### src/rtl/fixed_point_abs_accumulator.sv
// L1-norm accumulator: sums VECTOR_LEN absolute values per START into a saturated sum.
// Optional build macro FIXED_POINT_ABS_ACC_MAX_EN adds MAX_OUT (largest addend of the run).
module fixed_point_abs_accumulator #(
    parameter int WIDTH      = 8,
    parameter int FRAC_BITS  = 4,
    parameter int VECTOR_LEN = 4
) (
    input  logic             CLK,
    input  logic             RSTN,
    input  logic             START,
    input  logic [WIDTH-1:0] VALUE_IN,
    input  logic             VALID_IN,
    input  logic             OVERFLOW_IN,
    output logic [WIDTH-1:0] SUM_OUT,
    output logic             VALID_OUT,
    output logic             OVERFLOW_OUT,
`ifdef FIXED_POINT_ABS_ACC_MAX_EN
    output logic [WIDTH-1:0] MAX_OUT,
`endif
    output logic             BUSY
);
    // state | meaning
    // IDLE  | waiting for START, samples ignored
    // ACCUM | accepting samples until VECTOR_LEN have arrived
    // DONE  | VALID_OUT pulse cycle, then back to IDLE
    typedef enum logic [1:0] {IDLE, ACCUM, DONE} state_t;

    localparam int CW = (VECTOR_LEN > 1) ? $clog2(VECTOR_LEN) : 1;
    localparam logic [CW-1:0]    LAST   = CW'(VECTOR_LEN - 1);
    localparam logic [WIDTH-1:0] MAXPOS = {1'b0, {(WIDTH-1){1'b1}}};

    state_t           state_q, state_d;
    logic [CW-1:0]    count_q, count_d;
    logic [WIDTH-1:0] sum_q, sum_d;
    logic             ovf_q, ovf_d;
    logic             valid_q, valid_d;
    logic [WIDTH-1:0] max_q, max_d;
    logic [WIDTH-1:0] addend;
    logic             addend_sub;
    logic [WIDTH:0]   sum_ext;

    // Negative input can only come from the ABS stage wrapping the most-negative operand.
    assign addend_sub = OVERFLOW_IN | VALUE_IN[WIDTH-1];
    assign addend     = addend_sub ? MAXPOS : VALUE_IN;
    assign sum_ext    = {1'b0, sum_q} + {1'b0, addend};

    always_comb begin
        state_d = state_q;
        count_d = count_q;
        sum_d   = sum_q;
        ovf_d   = ovf_q;
        valid_d = 1'b0;
        max_d   = max_q;
        if (START) begin
            state_d = ACCUM;
            count_d = '0;
            sum_d   = '0;
            ovf_d   = 1'b0;
            max_d   = '0;
        end else begin
            case (state_q)
                ACCUM: begin
                    if (VALID_IN) begin
                        if (addend_sub) ovf_d = 1'b1;
                        if (sum_ext > {1'b0, MAXPOS}) begin
                            sum_d = MAXPOS;
                            ovf_d = 1'b1;
                        end else begin
                            sum_d = sum_ext[WIDTH-1:0];
                        end
                        if (addend > max_q) max_d = addend;
                        if (count_q == LAST) begin
                            state_d = DONE;
                            valid_d = 1'b1;
                        end else begin
                            count_d = count_q + 1'b1;
                        end
                    end
                end
                DONE:    state_d = IDLE;
                default: state_d = IDLE;
            endcase
        end
    end

    always_ff @(posedge CLK or negedge RSTN) begin
        if (!RSTN) begin
            state_q <= IDLE;
            count_q <= '0;
            sum_q   <= '0;
            ovf_q   <= 1'b0;
            valid_q <= 1'b0;
            max_q   <= '0;
        end else begin
            state_q <= state_d;
            count_q <= count_d;
            sum_q   <= sum_d;
            ovf_q   <= ovf_d;
            valid_q <= valid_d;
            max_q   <= max_d;
        end
    end

    assign SUM_OUT      = sum_q;
    assign VALID_OUT    = valid_q;
    assign OVERFLOW_OUT = ovf_q;
    assign BUSY         = (state_q == ACCUM);
`ifdef FIXED_POINT_ABS_ACC_MAX_EN
    assign MAX_OUT      = max_q;
`else
    logic unused_max;
    assign unused_max   = ^max_q;
`endif

endmodule

### config.mk
export PLATFORM = ihp-sg13g2
export DESIGN_NAME = fixed_point_abs_accumulator
export DESIGN_NICKNAME = d
export VERILOG_FILES = /design/src/rtl/fixed_point_abs_accumulator.sv
export SDC_FILE = /design/constraint.sdc
export NUM_CORES = 1
export LEC_CHECK = 0
export BUFFER_PORTS_ARGS = -buffer_cell sg13g2_buf_2
export CORE_MARGIN = 20
export CORE_UTILIZATION = 50
export CTS_BUF_LIST = sg13g2_buf_8
export DETAILED_ROUTE_END_ITERATION = 6
export MAX_ROUTING_LAYER = Metal4
export PLACE_DENSITY_LB_ADDON = 0.25
export SLEW_MARGIN = 20
export SYNTH_ARGS = -nofsm -noshare
export SYNTH_HDL_FRONTEND = slang
export SYNTH_SLANG_ARGS = --single-unit
export TNS_END_PERCENT = 20
### constraint.sdc
create_clock -name CLK -period 3.5 [get_ports CLK]
set_clock_uncertainty 0.05 [all_clocks]
set_input_delay 0.175 -clock CLK [delete_from_list [all_inputs] [get_ports CLK]]
set_output_delay 0.175 -clock CLK [all_outputs]
set_load 0.02 [all_outputs]
==> results of run 1 <==
==> routing by layer <==
metal	GRT usage	vias up	routed length (um)
Metal1	-	590	-
Metal2	0.143	514	2130
Metal3	0.0776	32	1630
Metal4	0.00137	0	152
Metal5	-	-	0
==> stage by stage <==
step                setup WS, ns  area (um2)  instances   util
floorplan                   1.80        1950        144      -
global placement            1.58        2110        169  0.601
detailed placement          1.49        2110        169  0.601
CTS                         1.53        2190        173  0.623
global route                1.30        2190        173  0.623
finish                      1.53        2190        173  0.623
==> worst register-to-register path, delay by kind of cell (launching register included) <==
kind            cells  stage delay [ns]
compound gates      4             0.77
simple gates        4             0.66
flops               1             0.18
buf+inv             1             0.16
==> sequential cells by signal, indices dropped and copies added (netlist names) <==
register	count
OVERFLOW_OUT	1
state_q	2
count_q	2
VALID_OUT	1
SUM_OUT	7
==> synth_stat cells, drive strengths merged <==
library cell and number:
and3 2, or2 5, mux2 2, nand3b 2, nand2b 3, or3 1
nand3 4, tielo 1, o21ai 18, or4 1, a21o 8, nand4 2
and2 3, nor3 10, nor4 3, a22oi 1, and4 3, a221oi 8
xor2 1, dfrbpq 13, a21oi 12, inv 12, buf 7, nor2 13
nand2 7, nor2b 2
==> cells by family (layout without fill, tap and decap cells) <==
group / after synthesis / after routing
simple gates: 61 / 61
compound gates: 47 / 47
buf+inv: 19 / 48
flops: 13 / 13
mux: 2 / 2
other cells: 1 / 1
xor+xnor: 1 / 1
==> power groups by stage <==
| stage | Combinational (W) | Sequential (W) | Clock, W |
|---|---|---|---|
| after detailed placement | 0.000100 | 0.000224 | 0 |
| final | 0.000101 | 0.000222 | 0.0000970 |
| after floorplan | 0.0000673 | 0.000228 | 0 |
| after global routing | 0.000113 | 0.000223 | 0.000104 |
| after global placement | 0.0000967 | 0.000223 | 0 |
| after CTS | 0.000101 | 0.000222 | 0.0000986 |
==> path summary, 6_finish.rpt <==
path / startpoint / to
worst max-delay path: SUM_OUT[2]$_DFFE_PN0P_ / SUM_OUT[4]$_DFFE_PN0P_
worst min-delay path: START / SUM_OUT[6]$_DFFE_PN0P_
min in group asynchronous: RSTN / count_q[0]$_DFFE_PN0P_
worst min register to register: SUM_OUT[6]$_DFFE_PN0P_ / SUM_OUT[6]$_DFFE_PN0P_
max in group asynchronous: RSTN / SUM_OUT[2]$_DFFE_PN0P_
worst max register to register: SUM_OUT[2]$_DFFE_PN0P_ / SUM_OUT[4]$_DFFE_PN0P_
==> layout make-up <==
class	instances	area, um2	share of cell area
flip-flops and latches	13	637	0.291
clock inverters	1	5.44	0.00249
multi-input cells	111	1130	0.516
repair buffers	32	272	0.124
tie cells	1	7.26	0.00332
clock buffers	3	70.8	0.0324
inverters	12	65.3	0.0299
==> flow_summary.yaml, run 1 <==
clocking:
  clkTransAtPathRegs_ns: 0.03
  ctsRootBufferMaster: "buf_8"
  clock_path_buffers: 2
  cts_max_level: 1
  ctsResizeCount: 0
  post_cts.repair.setup_buffers: 0
  clkLatencyLatePin_ns: 0.13
  postCtsHoldBufs: 0
  cts_tree: "done"
  cts_sinks: 13
  cts_buffers: 3
routing:
  vias: 1136
  drc_errors: 0
  vias_per_cell: 6.57
  wirelength_um: 3910
  drtPass1Iterations: 4
  detail_route.wl_per_cell_um: 22.6
  drtAntennaViolNets: 0
  drt_iter0_markers: 78
synthesis:
  synth_xor_area_frac: 0.00744
  synthSimpleGateAreaFrac: 0.296
  synthMuxAreaShare: 0.0186
  synth_comb_area_leader: "simple AND/OR/NAND/NOR gates"
  synth_area_um2: 1950
  ys_seq_elements: 13
  ys_seq_area_frac: 0.326
  ys_warn_count: 1
  synth_compound_area_frac: 0.256
  synth.distinct_cells: 31
  synth_cells: 144
  synth_top_area_share: 0.326
  synth_top_area_cell: "dfrbpq_1"
  syn-num-nets: 157
  netlist_top_cells_area: "dfrbpq_1 33%, o21ai_1 8.4%, a221oi_1 5.9%"
  synth_area_per_cell_um2: 13.6
cells_and_area:
  mostFrequentLayoutCells: "22 x buf_2, 18 x o21ai_1, 13 x dfrbpq_1, 13 x inv_1"
  mostFrequentLayoutCell: "buf_2"
  diodes: 0
  fillers: 200
  syn_to_final_growth_pct: 12.0
  fin_nets: 187
  layout-drive-gt1-share: 0.173
worst_setup_path:
  end_kind: "flop"
  path_cells: "buf_1, nand4_1, and4_2, a221oi_1, a221oi_1, or4_1, a21oi_1, nor2_2, a221oi_1"
  required_ns: 3.43
  cp_top_family: "compound AO/OA/AOI/OAI gates"
  cp_num_cells: 9
  critical_path.max_stage_delay_ns: 0.27
  crit_slowest_cell: "a221oi_1"
  critPathMaxFanout: 8
  reg2reg_setup_slack_ns: 1.53
  ff2ff_path_depth: 9
  critical_path_buf_inv_count: 1
  worstSetupPathType: "flop to flop"
  worstPathArrival_ns: 1.90
  worst_setup_path_start_kind: "flop"
  cpMostUsedCell: "a221oi_1"
pwr:
  peakVddDrop_v: 0.00179
  combPwrFrac: 0.240
  power.switching_w: 0.000103
  clkPwrFrac: 0.231
  p_seq_frac: 0.529
  power_leakage_nw: 92.4
  sw_frac_of_total: 0.244
  power.total_w: 0.000420
  p_int_w: 0.000318
  powerDensity_nw_per_um2: 192
sta:
  drv_fanout: 0
  timing.final.crit_share: 0.562
  drv_slew: 0
  rsz0062_at_grt: "no"
  slew_headroom: 0.885
  finalHoldViolations: 0
  holdWs_ns: 0.165
  report.final.setup_viol: 0
  post-route-min-period_ns: 1.97
  max_freq_mhz: 508
  worstMarginPinSlew_ns: 0.289
  finalSetupTns_ns: 0
floorplanning:
  die_width_um: 102
  taps: 0
  dieHeight_um: 102
  initial_utilization: 0.556
  dieArea_um2: 10500
  io_pins: 24
  core_area_um2: 3510
  num_rows: 15
global_route:
  grt_max_degree: 9
  antenna_found_initial: 0
  track_usage: 0.0744
  overflow: 0
  grt_pass1_vias: 1118
  grt_pass1_wl_um: 6600
min_path:
  min_path_cells: 2
  hold_class: "input port to flop"
place:
  port_buffers: 22
  dp_hpwl_um: 3190
  gpl.final_weighted_congestion: 0.606
job:
  drv_cap: 0
run_status:
  status: "finished, final reports clean"
Note: power is estimated with default switching activity, not from simulation.
==> run 2, diff against run 1 <==
==> constraint.sdc (replaced) <==
create_clock -name CLK -period 1.8 [get_ports CLK]
set_clock_uncertainty 0.05 [all_clocks]
set_input_delay 0.09 -clock CLK [delete_from_list [all_inputs] [get_ports CLK]]
set_output_delay 0.09 -clock CLK [all_outputs]
set_load 0.02 [all_outputs]
==> run 2 against run 1 <==
  * Via count rose by 3.9%
  * Maximum frequency is 16% higher
  * Core utilization increased by 2.4 points
  * Clock-buffer cell count stayed put
  * First-iteration DRC count rose by 100%
  * Flip-flop and latch count unchanged
  * Register-to-register slack got worse by 1.4 ns
  * Non-clock buffer count increased by 8
  * Critical path depth unchanged
==> flow_summary.yaml, run 2 (same netlist as run 1, synthesis figures left out) <==
floorplanning:
  io_pins: 24
  taps: 0
  dieArea_um2: 10500
  core_area_um2: 3510
  num_rows: 15
  die_width_um: 102
  dieHeight_um: 102
  initial_utilization: 0.556
global_route:
  grt_pass1_wl_um: 6930
  overflow: 0
  grt_pass1_vias: 1160
  track_usage: 0.0788
  antenna_found_initial: 0
  grt_max_degree: 9
clocking:
  cts_tree: "done"
  clock_path_buffers: 2
  ctsRootBufferMaster: "buf_8"
  cts_buffers: 3
  cts_sinks: 13
  clkLatencyLatePin_ns: 0.13
  postCtsHoldBufs: 0
  cts_max_level: 1
  clkTransAtPathRegs_ns: 0.03
sta:
  drv_fanout: 0
  max_freq_mhz: 591
  post-route-min-period_ns: 1.69
  worstMarginPinSlew_ns: 0.221
  report.final.setup_viol: 0
  rsz0062_at_grt: "yes"
  slew_headroom: 0.912
  drv_slew: 0
  finalSetupTns_ns: 0
  finalHoldViolations: 0
  timing.final.crit_share: 0.941
pwr:
  clkPwrFrac: 0.228
  power.switching_w: 0.000208
  powerDensity_nw_per_um2: 369
  sw_frac_of_total: 0.248
  p_seq_frac: 0.518
  combPwrFrac: 0.254
  p_int_w: 0.000630
  power_leakage_nw: 87.3
  peakVddDrop_v: 0.00202
cells_and_area:
  largest_reg_flops: 7
  fin_nets: 195
  layout-drive-gt1-share: 0.204
  mostFrequentLayoutCell: "buf_2"
  fillers: 203
  syn_to_final_growth_pct: 16.3
  fin_cells: 181
  diodes: 0
  mostFrequentLayoutCells: "23 x buf_2, 18 x o21ai_1, 16 x buf_1, 13 x inv_1, 12 x nor2_1"
routing:
  vias: 1180
  vias_per_cell: 6.52
  metal3_length_um: 1710
  dr_wl_metal4_um: 205
  wl_metal2_um: 2230
  drtAntennaViolNets: 0
  detail_route.wl_per_cell_um: 22.9
  drc_errors: 0
  drtPass1Iterations: 4
  wirelength_um: 4140
  drt_iter0_markers: 156
worst_setup_path:
  critical_path_buf_inv_count: 1
  cp_num_cells: 9
  r2r_start: "SUM_OUT[0]$_DFFE_PN0P_"
  cpMostUsedCell: "a21o_1"
  worstPathArrival_ns: 1.63
  cp_top_family: "simple AND/OR/NAND/NOR gates"
  end_kind: "flop"
  cp-endpoint: "SUM_OUT[5]$_DFFE_PN0P_"
  ff2ff_path_depth: 9
  worst_setup_path_start_kind: "flop"
  reg2reg_setup_slack_ns: 0.11
  worstSetupPathType: "flop to flop"
  cp-startpoint: "SUM_OUT[0]$_DFFE_PN0P_"
  crit_slowest_cell: "nand3b_1"
  critical_path.max_stage_delay_ns: 0.22
  timing.rr.end: "SUM_OUT[5]$_DFFE_PN0P_"
  critPathMaxFanout: 8
  path_cells: "a21o_1, a21o_1, nand3b_1, o21ai_1, buf_1, nand2_1, and3_1, nor4_1, a221oi_1"
  required_ns: 1.74
place:
  gpl.final_weighted_congestion: 0.607
  port_buffers: 22
  dp_hpwl_um: 3290
  numPlacedInstances: 171
min_path:
  hold_class: "input port to flop"
run_status:
  status: "finished, final reports clean"
job:
  drv_cap: 0
==> run 2: changes by cell type in the layout (fill, tap and decap cells not counted), sizes merged <==
cell	before	now
buf	35	43
==> run 2: worst min-delay path by stage <==
stage                     startpoint                      to  slack, ns  depth (start not counted)
after detailed placement       START  count_q[1]$_DFFE_PN0P_       0.21                          2
after floorplan                START  SUM_OUT[6]$_DFFE_PN0P_       0.09                          1
final                          START  SUM_OUT[6]$_DFFE_PN0P_       0.07                          2
after global routing           START  SUM_OUT[6]$_DFFE_PN0P_       0.08                          2
after global placement         START  count_q[1]$_DFFE_PN0P_       0.20                          2
after CTS                      START  count_q[1]$_DFFE_PN0P_       0.07                          2
==> run 2: routing by layer <==
metal / vias up / global-route usage / part of all wire
Metal4: 0 / 0.00274 / 0.050
Metal1: 605 / - / -
Metal3: 43 / 0.0817 / 0.41
Metal2: 532 / 0.151 / 0.54
Metal5: - / - / 0
==> run 2: final cells by class <==
cell class,instances,area [um2],share of cell area
Sequential cell,13,642,0.283
Clock buffer,3,70.8,0.0312
Clock inverter,1,5.44,0.00240
Multi-Input combinational cell,111,1140,0.502
Inverter,12,65.3,0.0288
Timing Repair Buffer,40,339,0.149
Tie cell,1,7.26,0.00320
==> run 2: power groups by stage <==
stage | sequential [W] | combinational, W | clock, W
2_1_floorplan | 0.000444 | 0.000131 | 0
3_3_place_gp | 0.000433 | 0.000191 | 0
3_5_place_dp | 0.000434 | 0.000199 | 0
4_1_cts | 0.000431 | 0.000201 | 0.000194
5_1_grt | 0.000436 | 0.000239 | 0.000202
6_report | 0.000434 | 0.000212 | 0.000191
==> run 2: metrics by stage <==
step | setup WS (ns) | util | power (W) | instance area (um2) | hold WS (ns)
global placement | 0.133 | 0.605 | 0.000625 | 2120 | 0.203
floorplan | 0.0953 | - | 0.000574 | 1950 | 0.0927
detailed placement | 0.0284 | 0.605 | 0.000634 | 2120 | 0.208
global route | -0.0156 | 0.647 | 0.000877 | 2270 | 0.0804
finish | 0.107 | 0.647 | 0.000838 | 2270 | 0.0742
CTS | 0.0152 | 0.627 | 0.000826 | 2200 | 0.0739
==> run 2: timing repair <==
action | in CTS | in global routing
hold endpoints to repair | 0 | 0
setup buffers | 0 | 6
resized for setup | 0 | 6
endpoints found under the setup margin | 0 | 7
==> run 3, diff against run 2 <==
--- a/config.mk
+++ b/config.mk
@@ -5,11 +5,12 @@
 export SDC_FILE = /design/constraint.sdc
 export NUM_CORES = 1
 export LEC_CHECK = 0
+export ABC_AREA = 1
 export BUFFER_PORTS_ARGS = -buffer_cell sg13g2_buf_2
-export CORE_MARGIN = 20
-export CORE_UTILIZATION = 50
+export CORE_AREA = 20 20 83 86
 export CTS_BUF_LIST = sg13g2_buf_8
 export DETAILED_ROUTE_END_ITERATION = 6
+export DIE_AREA = 0 0 103 106
 export MAX_ROUTING_LAYER = Metal4
 export PLACE_DENSITY_LB_ADDON = 0.25
 export SLEW_MARGIN = 20
==> run 3 against run 2 <==
  * Sequential power rose by 3%
  * Critical path depth rose by 8
  * Sequential share of layout area rose by 8.5 points
  * First-iteration DRC count fell by 72%
  * Clock-buffer cell count did not move
  * Register-to-register slack improved by 0.40 ns
  * Critical endpoint is now OVERFLOW_OUT$_DFFE_PN0P_
  * Synthesized area fell by 26%
  * Non-clock buffer count fell by 17
  * Cell count fell by 29%
  * Power fell by 0.56%
  * Critical path type is now input port to flop
  * Cell area fell by 24%
==> flow_summary.yaml, run 3 <==
routing:
  dr_wl_metal4_um: 5
  vias_per_cell: 5.07
  drc_errors: 0
  drt_iter0_markers: 43
  drtAntennaViolNets: 0
  metal3_length_um: 1020
  vias: 654
  drtPass1Iterations: 4
  wirelength_um: 2450
  wl_metal2_um: 1420
  detail_route.wl_per_cell_um: 19.0
cells_and_area:
  multiInputGateArea_um2: 758
  layout-drive-gt1-share: 0.310
  fillers: 248
  fin_cells: 129
  mostFrequentLayoutCell: "nand2_1"
  final_util: 0.458
  mostFrequentLayoutCells: "35 x nand2_1, 22 x buf_2, 13 x dfrbpq_1, 10 x nand2_2, 9 x inv_1"
  fin_nets: 143
  diodes: 0
  largest_reg_flops: 7
  syn_to_final_growth_pct: 19.0
  register_area_um2: 637
pwr:
  powerDensity_nw_per_um2: 482
  peakVddDrop_v: 0.00406
  power_leakage_nw: 134
worst_setup_path:
  worstSetupPathType: "input port to flop"
  worst_setup_path_start_kind: "input port"
  path_cells: "buf_2, nor2_2, nand2b_2, nor2_2, o21ai_1, nand2_2, nand2_2, nand2_2, nand2_2, nand2_2, nand2_2, nand2_2, nand3_1, nand2_2, nand2_1, nand2_1, nand2_1"
  worstPathArrival_ns: 1.26
  crit_slowest_cell: "nor2_2"
  critical_path_buf_inv_count: 1
  critical_path.max_stage_delay_ns: 0.17
  critPathMaxFanout: 8
  required_ns: 1.76
  cp_top_family: "simple AND/OR/NAND/NOR gates"
  end_kind: "flop"
  reg2reg_setup_slack_ns: 0.51
  cpMostUsedCell: "nand2_2"
place:
  gpl.final_weighted_congestion: 0.610
  pre_cts_slack_ns: 0.353
  numPlacedInstances: 125
  port_buffers: 22
  dp_hpwl_um: 1970
synthesis:
  synth_cells: 103
  synth_area_per_cell_um2: 14.1
  synth.distinct_cells: 20
  synth_top_area_share: 0.438
  synth_top_flop_cell: "dfrbpq_1"
  syn-num-nets: 116
  netlist_top_cells_area: "dfrbpq_1 44%, nand2_1 17%, nand2_2 7.5%"
  ys_seq_elements: 13
  ys_seq_area_frac: 0.438
  synth_top_area_cell: "dfrbpq_1"
  synth_area_um2: 1450
  ys_warn_count: 1
  synth_most_common_cell: "nand2_1"
  synth_top_cells_by_count: "35 x nand2_1, 13 x dfrbpq_1, 10 x nand2_2"
sta:
  max_freq_mhz: 771
  finalSetupTns_ns: 0
  rsz0062_at_grt: "no"
  slew_headroom: 0.895
  worstMarginPinSlew_ns: 0.264
  drv_fanout: 0
  post-route-min-period_ns: 1.30
  timing.final.crit_share: 0.721
  setup_ws_ns: 0.503
  finalHoldViolations: 0
  drv_slew: 0
  report.final.setup_viol: 0
  holdWs_ns: 0.0838
clocking:
  postCtsHoldBufs: 0
  ctsResizeCount: 0
  cts_buffers: 3
  clock_path_buffers: 2
  post_cts.repair.setup_buffers: 0
  cts_max_level: 1
  cts_sinks: 13
  clkTransAtPathRegs_ns: 0.03
  ctsRootBufferMaster: "buf_8"
  clkLatencyLatePin_ns: 0.13
  cts_tree: "done"
min_path:
  hold_class: "input port to flop"
global_route:
  track_usage: 0.0495
  grt_max_degree: 9
  overflow: 0
  antenna_found_initial: 0
  grt_pass1_vias: 713
  grt_pass1_wl_um: 4230
floorplanning:
  core_area_um2: 3770
  dieHeight_um: 106
  io_pins: 24
  dieArea_um2: 10900
  initial_utilization: 0.385
  num_rows: 16
  die_width_um: 103
  taps: 0
job:
  drv_cap: 0
run_status:
  status: "finished, final reports clean"
==> run 3: cell types whose count changed after synthesis, moves of 9 or more <==
cell	previous run	this run
nor3_1	10	1
nand2_1	7	35
a21oi_1	12	2
o21ai_1	18	3
nand2_2	0	10
nor2_1	12	2
==> run 3: cells by family after synthesis <==
logic type	after synthesis	share of synthesized area
and+or+nand+nor	63	0.373
DFF	13	0.438
xor gates and xnor gates	10	0.0999
buffers and inverters	9	0.0350
AOI/OAI and AO/OA	7	0.0487
other	1	0.00499
==> run 3: worst register-to-register path, stage by stage (launching register included) <==
cell	delay [ns]
dfrbpq_1	0.22
nand2_2	0.08
o21ai_1	0.16
nand2_2	0.07
nand2_2	0.05
nand2_2	0.05
nand2_2	0.04
nand2_2	0.05
nand2_2	0.05
nand2_2	0.05
nand3_1	0.05
nand2_2	0.10
nand2_1	0.05
nand2_1	0.05
nand2_1	0.04
==> run 3: metrics by stage <==
| stage | power, W | area (um2) |
|---|---|---|
| 2_1_floorplan | 0.000590 | 1450 |
| 3_3_place_gp | 0.000646 | 1650 |
| 3_5_place_dp | 0.000647 | 1650 |
| 4_1_cts | 0.000842 | 1730 |
| 5_1_grt | 0.000880 | 1730 |
| 6_report | 0.000833 | 1730 |
==> run 3: area by class of cell <==
| cell class | instances | area share |
|---|---|---|
| clock buffer | 3 | 0.0409 |
| clock inverter | 1 | 0.00315 |
| inverter | 8 | 0.0252 |
| multi-input combinational | 80 | 0.439 |
| sequential | 13 | 0.368 |
| tie | 1 | 0.00420 |
| timing repair buffer | 23 | 0.120 |
==> run 3: power breakdown <==
part	switching (W)	total, W	internal, W
combinational	0.000111	0.000195	0.0000839
sequential	0.0000188	0.000447	0.000428
clock	0.0000666	0.000191	0.000125
==> run 3: path summary, 6_finish.rpt <==
| check | start | endpoint | depth (start not counted) |
|---|---|---|---|
| worst max-delay path | OVERFLOW_IN | OVERFLOW_OUT$_DFFE_PN0P_ | 17 |
| max in group asynchronous | RSTN | SUM_OUT[6]$_DFFE_PN0P_ | 2 |
| worst min register to register | state_q[1]$_DFFE_PN0P_ | state_q[1]$_DFFE_PN0P_ | 1 |
| min in group asynchronous | RSTN | OVERFLOW_OUT$_DFFE_PN0P_ | 1 |
| worst min-delay path | START | count_q[1]$_DFFE_PN0P_ | 2 |
| worst max register to register | SUM_OUT[0]$_DFFE_PN0P_ | OVERFLOW_OUT$_DFFE_PN0P_ | 14 |
==> run 3: per-layer routing <==
metal   global-route usage  vias to the layer above  part of all wire
Metal4                   0                        0            0.0020
Metal5                   -                        -                 0
Metal2              0.0929                      267              0.58
Metal3              0.0540                        4              0.42
Metal1                   -                      383                 -
